**config.mk**
```make
export PLATFORM = ihp-sg13g2
export DESIGN_NAME = hv_sram_responder
export DESIGN_NICKNAME = d
export VERILOG_FILES = /design/src/rtl/hv_sram_responder_pkg.sv /design/src/rtl/hv_sram_array.sv /design/src/rtl/hv_sram_responder.sv
export SDC_FILE = /design/constraint.sdc
export NUM_CORES = 2
export LEC_CHECK = 0
export ABC_AREA = 1
export BUFFER_PORTS_ARGS = -buffer_cell sg13g2_buf_2
export CORE_MARGIN = 20
export CORE_UTILIZATION = 60
export DETAILED_ROUTE_END_ITERATION = 10
export MAX_ROUTING_LAYER = Metal4
export PLACE_DENSITY = 0.83
export SLEW_MARGIN = 20
export SYNTH_ARGS = -nofsm -noshare
export SYNTH_HDL_FRONTEND = slang
export SYNTH_SLANG_ARGS = --single-unit
```
**constraint.sdc**
```tcl
create_clock -name clk -period 3.3 [get_ports clk]
set_clock_uncertainty 0.15 [all_clocks]
set_input_delay 0.33 -clock clk [delete_from_list [all_inputs] [get_ports clk]]
set_output_delay 0.33 -clock clk [all_outputs]
set_load 0.02 [all_outputs]
```
**src/rtl/hv_sram_responder_pkg.sv**
```systemverilog
// Shared constants and types for the hypervector SRAM responders.
// One responder backs each IM / ProjM SRAM of every modality.
package hv_sram_responder_pkg;

  localparam int HV_DIMENSION = 64;

  localparam int GSR_NUM_CHANNEL = 32;
  localparam int ECG_NUM_CHANNEL = 77;
  localparam int EEG_NUM_CHANNEL = 105;

  localparam int GSR_SRAM_ADDR_WIDTH =
    $clog2(GSR_NUM_CHANNEL);
  localparam int ECG_SRAM_ADDR_WIDTH =
    $clog2(ECG_NUM_CHANNEL);
  localparam int EEG_SRAM_ADDR_WIDTH =
    $clog2(EEG_NUM_CHANNEL);

  localparam int GSR_SRAM_DEPTH = GSR_NUM_CHANNEL;
  localparam int ECG_SRAM_DEPTH = ECG_NUM_CHANNEL;
  localparam int EEG_SRAM_DEPTH = EEG_NUM_CHANNEL;

  typedef logic [HV_DIMENSION-1:0] hv_t;

  // Index width for n entries, never zero.
  function automatic int ptr_w(input int n);
    return (n > 1) ? $clog2(n) : 1;
  endfunction

endpackage

```
**src/rtl/hv_sram_array.sv**
```systemverilog
// Behavioural 1R1W synchronous array, registered read,
// read-before-write. Drop-in point for a foundry macro wrapper.
module hv_sram_array
  import hv_sram_responder_pkg::*;
#(
  parameter int ADDR_W = 5,
  parameter int DEPTH  = 32
) (
  input  logic                    clk,
  input  logic                    re,
  input  logic [ADDR_W-1:0]       raddr,
  output logic [HV_DIMENSION-1:0] rdata,
  input  logic                    we,
  input  logic [ADDR_W-1:0]       waddr,
  input  logic [HV_DIMENSION-1:0] wdata
);

  localparam int IDX_W = ptr_w(DEPTH);

  hv_t mem_q [DEPTH];
  hv_t rdata_q;
  hv_t rdata_d;

  always_comb begin
    rdata_d = rdata_q;
    if (re) rdata_d = mem_q[raddr[IDX_W-1:0]];
  end

  always_ff @(posedge clk) begin
    rdata_q <= rdata_d;
    if (we) mem_q[waddr[IDX_W-1:0]] <= wdata;
  end

  assign rdata = rdata_q;

endmodule

```
**src/rtl/hv_sram_responder.sv**
```systemverilog
// Valid/ready SRAM responder: one-cycle array read feeding an
// in-order response FIFO, with credit-based request acceptance.
module hv_sram_responder
  import hv_sram_responder_pkg::*;
#(
  parameter int sram_addr_width = 5,
  parameter int depth           = 32,
  parameter int out_fifo_depth  = 3
) (
  input  logic                       clk,
  input  logic                       rst,
  input  logic [sram_addr_width-1:0] sram_addr,
  input  logic                       sram_addr_valid,
  output logic                       sram_addr_ready,
  output logic [HV_DIMENSION-1:0]    sram_hvout,
  output logic                       sram_hvout_valid,
  input  logic                       sram_hvout_ready,
  input  logic                       wr_en,
  input  logic [sram_addr_width-1:0] wr_addr,
  input  logic [HV_DIMENSION-1:0]    wr_data,
  output logic                       oob_error
);

  localparam int CNT_W = $clog2(out_fifo_depth + 1);
  localparam int PTR_W = ptr_w(out_fifo_depth);
  localparam int AW1   = sram_addr_width + 1;

  localparam logic [PTR_W-1:0] LAST =
    PTR_W'(out_fifo_depth - 1);
  localparam logic [CNT_W:0] CAP =
    (CNT_W + 1)'(out_fifo_depth);
  localparam logic [AW1-1:0] LIM = AW1'(depth);

  hv_t fifo_q [out_fifo_depth];
  hv_t rdata;
  hv_t push_data;

  logic [PTR_W-1:0] wr_ptr_q, wr_ptr_d;
  logic [PTR_W-1:0] rd_ptr_q, rd_ptr_d;
  logic [CNT_W-1:0] count_q, count_d;
  logic [CNT_W:0]   used;

  logic inflight_q, inflight_d;
  logic rd_oob_q, rd_oob_d;
  logic oob_q, oob_d;
  logic accept, push, pop;
  logic rd_ok, wr_ok, we;

  always_comb begin
    used = {1'b0, count_q}
         + {{CNT_W{1'b0}}, inflight_q};
    sram_addr_ready  = used < CAP;
    sram_hvout_valid = count_q != '0;
    sram_hvout = sram_hvout_valid
               ? fifo_q[rd_ptr_q] : '0;

    rd_ok = {1'b0, sram_addr} < LIM;
    wr_ok = {1'b0, wr_addr} < LIM;
    we    = wr_en && wr_ok;

    accept = sram_addr_valid && sram_addr_ready;
    push   = inflight_q;
    pop    = sram_hvout_valid && sram_hvout_ready;

    // Out-of-range reads still occupy a slot but return zero.
    push_data = rd_oob_q ? '0 : rdata;

    inflight_d = accept;
    rd_oob_d   = accept ? !rd_ok : rd_oob_q;
    oob_d      = oob_q
               || (accept && !rd_ok)
               || (wr_en && !wr_ok);

    wr_ptr_d = wr_ptr_q;
    if (push) begin
      wr_ptr_d = (wr_ptr_q == LAST)
               ? '0 : wr_ptr_q + 1'b1;
    end

    rd_ptr_d = rd_ptr_q;
    if (pop) begin
      rd_ptr_d = (rd_ptr_q == LAST)
               ? '0 : rd_ptr_q + 1'b1;
    end

    count_d = count_q;
    unique case ({push, pop})
      2'b10:   count_d = count_q + 1'b1;
      2'b01:   count_d = count_q - 1'b1;
      default: count_d = count_q;
    endcase
  end

  always_ff @(posedge clk) begin
    if (rst) begin
      wr_ptr_q   <= '0;
      rd_ptr_q   <= '0;
      count_q    <= '0;
      inflight_q <= 1'b0;
      rd_oob_q   <= 1'b0;
      oob_q      <= 1'b0;
    end else begin
      wr_ptr_q   <= wr_ptr_d;
      rd_ptr_q   <= rd_ptr_d;
      count_q    <= count_d;
      inflight_q <= inflight_d;
      rd_oob_q   <= rd_oob_d;
      oob_q      <= oob_d;
    end
  end

  always_ff @(posedge clk) begin
    if (push) fifo_q[wr_ptr_q] <= push_data;
  end

  assign oob_error = oob_q;

  hv_sram_array #(
    .ADDR_W (sram_addr_width),
    .DEPTH  (depth)
  ) u_array (
    .clk   (clk),
    .re    (accept),
    .raddr (sram_addr),
    .rdata (rdata),
    .we    (we),
    .waddr (wr_addr),
    .wdata (wr_data)
  );

endmodule

```
**ihp-sg13g2_excerpts/config.mk**
```make
# From ihp-sg13g2/config.mk (excerpt)
# A value set with ?= is a default, which the design's own settings replace.
export DONT_USE_CELLS += \
sg13g2_lgcp_1 \
sg13g2_sighold \
sg13g2_slgcp_1 \
sg13g2_dfrbp_2
export IO_PLACER_V ?= Metal2
export IO_PLACER_H ?= Metal3
export MIN_ROUTING_LAYER    ?= Metal2
export MAX_ROUTING_LAYER    ?= Metal5
```
**ihp-sg13g2_excerpts/tech.lef**
```lef
# From ihp-sg13g2/lef/sg13g2_tech.lef (excerpt)
LAYER Metal1
  TYPE ROUTING ;
  DIRECTION HORIZONTAL ;
  PITCH 0.42 ;
  WIDTH 0.16 ;
END Metal1
LAYER Metal2
  TYPE ROUTING ;
  DIRECTION VERTICAL ;
  PITCH 0.48 ;
  WIDTH 0.20 ;
END Metal2
LAYER Metal3
  TYPE ROUTING ;
  DIRECTION HORIZONTAL ;
  PITCH 0.42 ;
  WIDTH 0.20 ;
END Metal3
LAYER Metal4
  TYPE ROUTING ;
  DIRECTION VERTICAL ;
  PITCH 0.48 ;
  WIDTH 0.20 ;
END Metal4
LAYER Metal5
  TYPE ROUTING ;
  DIRECTION HORIZONTAL ;
  PITCH 0.42 ;
  WIDTH 0.20 ;
END Metal5
# From ihp-sg13g2/lef/sg13g2_stdcell.lef (excerpt)
SITE CoreSite
  CLASS CORE ;
  SIZE 0.48 BY 3.78 ;
END CoreSite
```
**ihp-sg13g2_excerpts/setRC.tcl**
```tcl
# From ihp-sg13g2/setRC.tcl (excerpt)
# kohm/um and pF/um, for estimates until the routed wires are extracted.
set_layer_rc -layer Metal2 -resistance 2.53519E-03 -capacitance 1.69121E-04
set_layer_rc -layer Metal3 -resistance 1.54329E-03 -capacitance 1.82832E-04
set_layer_rc -layer Metal4 -resistance 6.31424E-04 -capacitance 1.66454E-04
set_layer_rc -layer Metal5 -resistance 6.84051E-04 -capacitance 8.57431E-05
set_wire_rc -signal -resistance 2.07259E-03 -capacitance 1.73072E-04
set_wire_rc -clock -resistance 2.48603E-03 -capacitance 1.44812E-04
```
**ihp-sg13g2_excerpts/cells.lib**
```liberty
/* Excerpt of the cell library that the flow read, with its values unchanged. Cells: for some kinds
   of gate, the type with the most instances after synthesis. Some cells of the worst setup path
   after layout are included. Delay tables are given for some arcs of that path. Further tables are
   examples, with their first few index points only. Everything else is left out. */
/* ihp-sg13g2/lib/sg13g2_stdcell_typ_1p20V_25C.lib */
library (sg13g2_stdcell_typ_1p20V_25C) {
  delay_model : table_lookup;
  capacitive_load_unit (1,pf);
  leakage_power_unit : "1pW";
  time_unit : "1ns";
  voltage_unit : "1V";
  nom_temperature : 25;
  nom_voltage : 1.2;
  operating_conditions (sg13g2_stdcell_typ_1p20V_25C) {
    process : 1;
    temperature : 25;
    voltage : 1.2;
  }
  power_lut_template (POWER_7x7ds1) {
    variable_1 : input_transition_time;
    variable_2 : total_output_net_capacitance;
  }
  lu_table_template (TIMING_DELAY_7x7ds1) {
    variable_1 : input_net_transition;
    variable_2 : total_output_net_capacitance;
  }
  power_lut_template (passive_POWER_7x1ds1) {
    variable_1 : input_transition_time;
  }
  cell (sg13g2_buf_8) {
    area : 23.5872;
    cell_leakage_power : 692.69;
    pin (X) {
      direction : "output";
      function : "A";
    }
    pin (A) {
      direction : "input";
      capacitance : 0.00856578;
    }
  }
  cell (sg13g2_dfrbpq_1) {
    area : 48.9888;
    cell_leakage_power : 510.516;
    pin (Q) {
      direction : "output";
      function : "IQ";
      timing () {
        related_pin : "CLK";
        timing_sense : non_unate;
        timing_type : rising_edge;
        cell_rise (TIMING_DELAY_7x7ds1) {
          index_1 ("0.0186, 0.0966, 0.174, 0.3294, 0.6408, 1.263, 2.5074");
          index_2 ("0.001, 0.0234, 0.039, 0.0648, 0.108, 0.18, 0.3");
          values ( \
            "0.156312, 0.221556, 0.264872, 0.336742, 0.456284, 0.655461, 0.98727", \
            "0.193883, 0.259702, 0.303134, 0.374646, 0.494267, 0.693571, 1.02603", \
            "0.219552, 0.28525, 0.328671, 0.400172, 0.519756, 0.718981, 1.05283", \
            "0.258003, 0.323679, 0.367198, 0.438686, 0.558207, 0.75734, 1.0894", \
            "0.313349, 0.378983, 0.422406, 0.494019, 0.613563, 0.812697, 1.14462", \
            "0.389671, 0.455303, 0.498808, 0.570266, 0.689911, 0.889149, 1.22102", \
            "0.492522, 0.55849, 0.601935, 0.673454, 0.793027, 0.992345, 1.32417" \
          );
        }
      }
    }
    pin (CLK) {
      direction : "input";
      capacitance : 0.00276968;
      internal_power () {
        rise_power (passive_POWER_7x1ds1) {
          index_1 ("0.0186, 0.0966");
          values ( \
            "0.0110468, 0.0106605" \
          );
        }
      }
    }
    pin (D) {
      direction : "input";
      capacitance : 0.00141962;
    }
    pin (RESET_B) {
      direction : "input";
      capacitance : 0.00508666;
    }
    ff (IQ,IQN) {
      clear : "RESET_B'";
      clocked_on : "CLK";
      next_state : "D";
    }
  }
  cell (sg13g2_inv_1) {
    area : 5.4432;
    cell_leakage_power : 63.0032;
    pin (Y) {
      direction : "output";
      function : "!(A)";
    }
    pin (A) {
      direction : "input";
      capacitance : 0.00286745;
    }
  }
  cell (sg13g2_nand2_1) {
    area : 7.2576;
    cell_leakage_power : 81.2456;
    pin (Y) {
      direction : "output";
      function : "!(A*B)";
      internal_power () {
        related_pin : "B";
        rise_power (POWER_7x7ds1) {
          index_1 ("0.0186, 0.0966");
          index_2 ("0.001, 0.0234, 0.039");
          values ( \
            "0.00191815, 0.00206323, 0.00203896", \
            "0.00176814, 0.00192937, 0.00193448" \
          );
        }
      }
    }
    pin (A) {
      direction : "input";
      capacitance : 0.00288593;
    }
    pin (B) {
      direction : "input";
      capacitance : 0.00297812;
    }
  }
  cell (sg13g2_nand2b_1) {
    area : 9.072;
    pin (Y) {
      direction : "output";
      function : "!(!A_N*B)";
      timing () {
        related_pin : "B";
        timing_sense : negative_unate;
        timing_type : combinational;
        cell_fall (TIMING_DELAY_7x7ds1) {
          index_1 ("0.0186, 0.0966, 0.174, 0.3294, 0.6408, 1.263, 2.5074");
          index_2 ("0.001, 0.0234, 0.039, 0.0648, 0.108, 0.18, 0.3");
          values ( \
            "0.0378554, 0.132506, 0.196462, 0.302053, 0.478916, 0.773413, 1.26427", \
            "0.0611691, 0.167966, 0.232847, 0.338875, 0.515902, 0.81089, 1.30158", \
            "0.0754259, 0.198831, 0.266945, 0.37446, 0.551809, 0.846785, 1.33795", \
            "0.0940075, 0.24977, 0.326231, 0.441276, 0.622631, 0.918241, 1.40941", \
            "0.118875, 0.329258, 0.423382, 0.556032, 0.754215, 1.0608, 1.55492", \
            "0.15409, 0.447406, 0.570418, 0.737968, 0.97323, 1.31611, 1.83709", \
            "0.205912, 0.609021, 0.783527, 1.00924, 1.31097, 1.72908, 2.32408" \
          );
        }
      }
    }
    pin (A_N) {
      direction : "input";
      capacitance : 0.00224218;
    }
    pin (B) {
      direction : "input";
      capacitance : 0.00302537;
    }
  }
  cell (sg13g2_o21ai_1) {
    area : 9.072;
    cell_leakage_power : 126.64;
    pin (Y) {
      direction : "output";
      function : "!((A1+A2)*B1)";
    }
    pin (A1) {
      direction : "input";
      capacitance : 0.00337155;
    }
    pin (A2) {
      direction : "input";
      capacitance : 0.0033406;
    }
    pin (B1) {
      direction : "input";
      capacitance : 0.00320963;
    }
  }
}
```
==> Word level (Yosys, flattened, before mapping) <==
Memory sizes are Yosys's and may differ from the RTL's. A register that Yosys moved wholly into a read port is not among the register bits.
Index checks and enable logic that the tools add are counted.
{ "op_classes": {"n_lt_le_gt_ge": 1, "reduce_logical": 4, "n_addsub": 5, "eq_ne": 4, "n_mux": 10} }
{ "op_table": {"columns": ["op", "count"], "rows": [
  ["64-bit 2-to-1 mux", 1],
  ["2-bit 2-to-1 mux", 4],
  ["2-bit by 1-bit adder with 2-bit output (second input constant)", 3],
  ["2-bit equality test (second input constant)", 3],
  ["1-bit 2-to-1 mux", 4],
  ["2-bit case mux with 2 select lines", 1],
  ["2-bit nonzero test", 2],
  ["2-bit by 1-bit adder with 3-bit output", 1],
  ["3-bit by 2-bit < comparator with 1-bit output (second input constant)", 1],
  ["2-bit by 1-bit equality test with 1-bit output (second input constant)", 1],
  ["1-bit logical AND", 2],
  ["2-bit by 1-bit subtractor with 2-bit output (second input constant)", 1]
]} }
{ "totals": {"n_memories": 2, "input_bits": 79, "out_inout_bits": 67, "mem_bits_rw": 2240, "word_cells": 30, "regBits": 7} }
{ "memory_table": {"columns": ["memory", "depth", "width", "read_ports", "rd_clocked_by_memory_dff", "wr", "line_no", "source"], "rows": [
  ["u_array.mem_q", 32, 64, 1, 1, 1, "hv_sram_array.sv:20", "hv_t mem_q [DEPTH];"],
  ["fifo_q", 3, 64, 1, 1, 1, "hv_sram_responder.sv:34", "hv_t fifo_q [out_fifo_depth];"]
]} }

==> Longest topological paths before layout <==
{ "logic_depth": {"word_depth": 4, "depth_mapped": 13, "ltp_nobuf": 10} }

==> Hierarchy <==
From an unflattened synthesis, not the netlist that was laid out.
{ "unflattened": {"hier_cells": 13546, "hier_area_um2": 220547.6} }
{ "by_module_without_submodules": {"columns": ["module", "seq_area_each_um2", "area_each_um2", "instances", "cells_each"], "rows": [
  ["hv_sram_array", 103464.3, 201790.3, 1, 12326],
  ["hv_sram_responder", 9846.7, 18757.3, 1, 1220]
]} }

==> Least setup slack after synthesis <==
Ideal clock, no wire load.
{ "synth_path": {"path_type": "input to register", "startpoint": "input sram_addr[0]", "endpoint": "register u_array.rdata_q[10], in the netlist u_array.rdata[10] (read register of u_array.mem_q)", "t_required_ps": 3033, "cell_stages": 13, "path_buffers": 5, "t_arrival_ps": 1104, "path_slack_ps": 1929, "setup_ps": 117, "path_cell_list": "buf_8 > inv_4 > buf_16 > buf_16 > buf_16 > buf_16 > a21oi_2 > nand2_1 > nand3_1 > nand3_1 > nand3_1 > nand3_1 > nand2_1"} }
{ "synth_rtl": {"columns": ["item", "line_no", "source"], "rows": [
  ["start, declared", "hv_sram_responder.sv:12", "input logic [sram_addr_width-1:0] sram_addr,"],
  ["end, declared", "hv_sram_array.sv:21", "hv_t rdata_q;"]
]} }

==> Use of the excerpt's cells after synthesis <==
{ "synth_cell_usage": {"columns": ["cell_type", "count", "area_um2"], "rows": [
  ["nand2_1", 3895, 28268.4],
  ["o21ai_1", 2353, 21346.4],
  ["dfrbpq_1", 2313, 113311.1],
  ["nand2b_1", 641, 5815.2],
  ["inv_1", 604, 3287.7],
  ["buf_8", 478, 11274.7],
  ["other types (21)", 3154, 33909.3],
  ["all cells", 13438, 217212.7]
]} }

==> Worst setup path after layout, arc by arc <==
Extracted parasitics: loads include the wires, and delays are computed at the effective capacitance, not at the whole load.
{ "layout_launch": {"path_type": "register to output", "launch_clock_arrival_ns": 0.4562} }
{ "layout_path_arcs": {"columns": ["cell_type", "pins", "edge_in_out", "input_wire_delay_ns", "in_slew_ns", "load_cap_pF", "cell_delay_ns"], "rows": [
  ["dfrbpq_1", "CLK->Q", "rise->rise", 0.0000, 0.0233, 0.0500, 0.2972],
  ["buf_1", "A->X", "rise->rise", 0.0002, 0.2073, 0.0587, 0.2741],
  ["buf_1", "A->X", "rise->rise", 0.0038, 0.2438, 0.0458, 0.2468],
  ["buf_1", "A->X", "rise->rise", 0.0013, 0.1922, 0.0316, 0.1971],
  ["nand2b_1", "B->Y", "rise->fall", 0.0002, 0.1349, 0.0038, 0.0824],
  ["o21ai_1", "B1->Y", "fall->rise", 0.0000, 0.0477, 0.0025, 0.0409],
  ["nor2b_1", "B_N->Y", "rise->rise", 0.0000, 0.0683, 0.0072, 0.1298],
  ["nor3_1", "C->Y", "rise->fall", 0.0001, 0.0869, 0.0047, 0.0560],
  ["buf_2", "A->X", "fall->fall", 0.0000, 0.0593, 0.0230, 0.1097]
]} }
{ "layout_capture": {"t_arrival_ns": 1.8960, "t_required_ns": 2.8200, "path_slack_ns": 0.9240} }

==> impl_summary.log <==
[metrics] most area-consuming cells after synthesis: sg13g2_dfrbpq_1 (52%), sg13g2_nand2_1 (13%), sg13g2_o21ai_1 (9.8%), sg13g2_buf_8 (5.2%), sg13g2_nand3_1 (5.1%)
[metrics] global-route wire length before repair: approximately 700 mm
[metrics] library cell occupying the most area in the post-synthesis netlist: sg13g2_dfrbpq_1
[metrics] Worst Path Required: approximately 2800 ps
[metrics] max-fanout violation count: 1
[metrics] transition time of the tightest slew-check pin: around 650 ps
[metrics] floorplan die area: just over 0.4 mm²
[metrics] Top Ports: about 150
[metrics] Period minus WS final: around 2400 ps
[metrics] worst hold margin: between 100 and 150 ps
[metrics] Gate Count Post-Synth: around 13,000
[metrics] Design Power: approximately 81 mW
[metrics] MaxCap Viol Count: 0
[metrics] number of warnings reported in the yosys synthesis log: 1
[metrics] setup TNS after final layout: 0 ps
[metrics] number of search-and-repair iterations in the first detailed-routing pass: 7
[metrics] predominant post-synthesis flop cell: sg13g2_dfrbpq_1
[metrics] clock buffers created by TritonCTS: approximately 370
[metrics] post-route antenna net violation count: 0
[metrics] fraction of final layout cells sized beyond drive strength 1: 5.59%
[metrics] leakage power of the design: ~8700 nW
[metrics] outcome: finished with violations
[metrics] sum of Metal4 wire segment lengths after detailed routing: about 33 mm
[metrics] GRT Overall Usage: about a fifth
[metrics] unrepaired setup endpoints after global routing: no
[metrics] Filler Cells Inserted: ~17,000
[metrics] initial core utilization: 60.5%
[metrics] CTS H-tree lvls: 6
[metrics] Final #Nets: about 17,000
[metrics] core occupancy in the finished layout: about 69%
[metrics] cell row count: 158
[metrics] Max Fclk: between 400 and 500 MHz
[metrics] register clock-pin slew on the reported worst setup and hold paths: approximately 30 ps
[metrics] mean number of vias per cell: between 5 and 6
[metrics] Tap Count: 0
[metrics] worst vdd rail ir drop: 17.0 mV
[metrics] proportion of netlist area held by the largest area contributor: 52.2%
[metrics] Resized cells post-CTS: 0
[metrics] root buffer cell: sg13g2_buf_16
[metrics] clock tree from TritonCTS: done
[metrics] average wire per standard cell: approximately 28 µm
[metrics] type of element launching the critical path: flip-flop
[metrics] library cells used by synthesis: 27
[metrics] port bufs: ~140
[metrics] die outline height: between 600 and 700 µm
[metrics] vias in the first global route: about 100,000
[metrics] relative slew slack: 74.1%
[metrics] sequential cell area: approximately 0.11 mm²
[metrics] Cell Area, Synth: about 0.22 mm²
[metrics] fraction of the yosys area taken by sequential cells: a little over half
[metrics] Setup Viol. Count Final: 0
[metrics] final routed DRC violation total: 0
[metrics] drt initial violations: between 7,000 and 8,000
[metrics] via count: ~100k
[metrics] routability congestion estimate from global placement: 0.605
[metrics] Final Hold Viols: 0
[metrics] post-synthesis register bit count: 2,313
[metrics] overall routed net length: 475 mm
[metrics] Critical Path Fanout Max: 8
[metrics] max-slew violation count: 0
[metrics] total congestion overflow after global routing: 0
[metrics] critical path class: flip-flop to primary output
[metrics] largest net degree at the start of global routing: 17
[metrics] area of the placeable core: about 0.36 mm²
[metrics] violated checks: max-fanout violations
[metrics] relative area change from synthesis to final layout: 13.4%
[metrics] area of combinational cells with multiple inputs: ~0.08 mm²
[metrics] maximum clock path buffer count: 4
[metrics] period utilization: around 72%
[metrics] sum of Metal3 wire segment lengths after detailed routing: between 200 and 250 mm
[metrics] Mapped Avg Cell Area: 16.2 µm²
[metrics] capturing element type of the critical path: primary output
[metrics] commonest cells in the netlist: sg13g2_nand2_1 (3,895), sg13g2_o21ai_1 (2,353), sg13g2_dfrbpq_1 (2,313)
[metrics] dpl hpwl: 353 mm
[metrics] Clock Sink Count: around 2,300
[metrics] HP Class: input port to flip-flop
[metrics] Die Width: 642 µm
[metrics] antenna violations before repair: 1
[metrics] top-count cell post-synth: sg13g2_nand2_1
[metrics] Metal2 routed wirelength after detailed routing: 231 mm
[metrics] Power per Cell Area: 329 mW/mm²
[metrics] Arrival @ worst endpoint: around 1900 ps
[metrics] clock latency at the later pin of the worst-skew pair: ~460 ps
-- cells by family (layout without fill, tap and decap cells) --
group,count (synthesis),in the layout,synth area share (%)
xor gates and xnor gates,2,2,0.0134
and+or+nand+nor,6650,6650,24.9
AOI/OAI and AO/OA,2618,2618,11.2
buffers and inverters,1853,3047,11.7
DFF,2313,2313,52.2
other,2,2316,0.00668
-- sequential cells by signal, indices dropped and copies added, names as in the netlist, named ones only --
register       flops
count_q            2
fifo_q           192
inflight_q         1
u_array.rdata     64
rd_ptr_q           2
u_array.mem_q   2048
wr_ptr_q           2
-- report_power, final --
group | internal (mW) | switching (mW)
Clock | 17.7 | 8.82
Sequential | 44.8 | 1.94
Combinational | 3.21 | 4.43
-- what timing repair did --
action,in CTS,in global routing
hold endpoints to repair,246,0
setup buffers,0,0
hold buffers,64,0
-- worst paths after layout --
path	to	cells past startpoint	slack (ps)	startpoint
setup / recovery	sram_hvout[15]	8	920	flip-flop
hold / removal	u_array.mem_q[20][3]	3	110	wr_data[3]
setup reg to reg	u_array.rdata[52]	8	1120	inflight_q
hold reg to reg	fifo_q[1][57]	2	130	fifo_q[1][57]
-- critical path, cell delays in order, from the launching register on --
cell	delay [ps]
sg13g2_dfrbpq_1	300
sg13g2_buf_1	270
sg13g2_buf_1	250
sg13g2_buf_1	200
sg13g2_nand2b_1	80
sg13g2_o21ai_1	40
sg13g2_nor2b_1	130
sg13g2_nor3_1	60
sg13g2_buf_2	110
-- routing by layer --
metal	GRT usage (%)	part of all wire [%]	vias to the layer above
Metal5	-	0	-
Metal4	0.600	7.0	0
Metal3	23.1	44	4317
Metal2	34.6	49	46300
Metal1	-	-	50100
-- metrics by stage --
stage | std cells | cell area, µm² | worst slack, ps
6_report | 16900 | 246000 | 924
5_1_grt | 16900 | 246000 | 580
4_1_cts | 16900 | 246000 | 763
3_5_place_dp | 16500 | 227000 | 793
3_3_place_gp | 16500 | 227000 | 838
2_1_floorplan | 15800 | 234000 | 1930
-- cell type report --
cell class	count	share of cell area [%]
Timing Repair Buffer	2032	6.56
Clock inverter	1	0.00221
Inverter	612	1.37
Antenna cell	2	0.00442
Sequential cell	2313	46.0
Tie cell	2314	6.82
Multi-Input combinational cell	9270	31.8
Clock buffer	402	7.41
-- layout by cell type (no fill, tap or decap) --
cell / count
sg13g2_tielo: 1
sg13g2_inv_1: 605
sg13g2_nor2b_1: 192
sg13g2_buf_16: 402
sg13g2_nand2b_2: 63
sg13g2_nor3_1: 70
sg13g2_nor3_2: 30
sg13g2_o21ai_1: 2353
sg13g2_xor2_1: 1
sg13g2_xnor2_1: 1
sg13g2_nand3_1: 1233
sg13g2_dlygate4sd3_1: 64
sg13g2_buf_8: 7
sg13g2_nor2_1: 280
sg13g2_a21oi_1: 174
sg13g2_nand2_2: 61
sg13g2_tiehi: 2313
sg13g2_inv_4: 4
sg13g2_buf_1: 1675
sg13g2_nand3b_1: 185
sg13g2_inv_2: 3
sg13g2_inv_8: 1
sg13g2_dfrbpq_1: 2313
sg13g2_antennanp: 2
sg13g2_a21oi_2: 91
sg13g2_buf_4: 34
sg13g2_nand2b_1: 641
sg13g2_buf_2: 252
sg13g2_nand2_1: 3895
No activity file was read; power rests on OpenSTA's default activity.
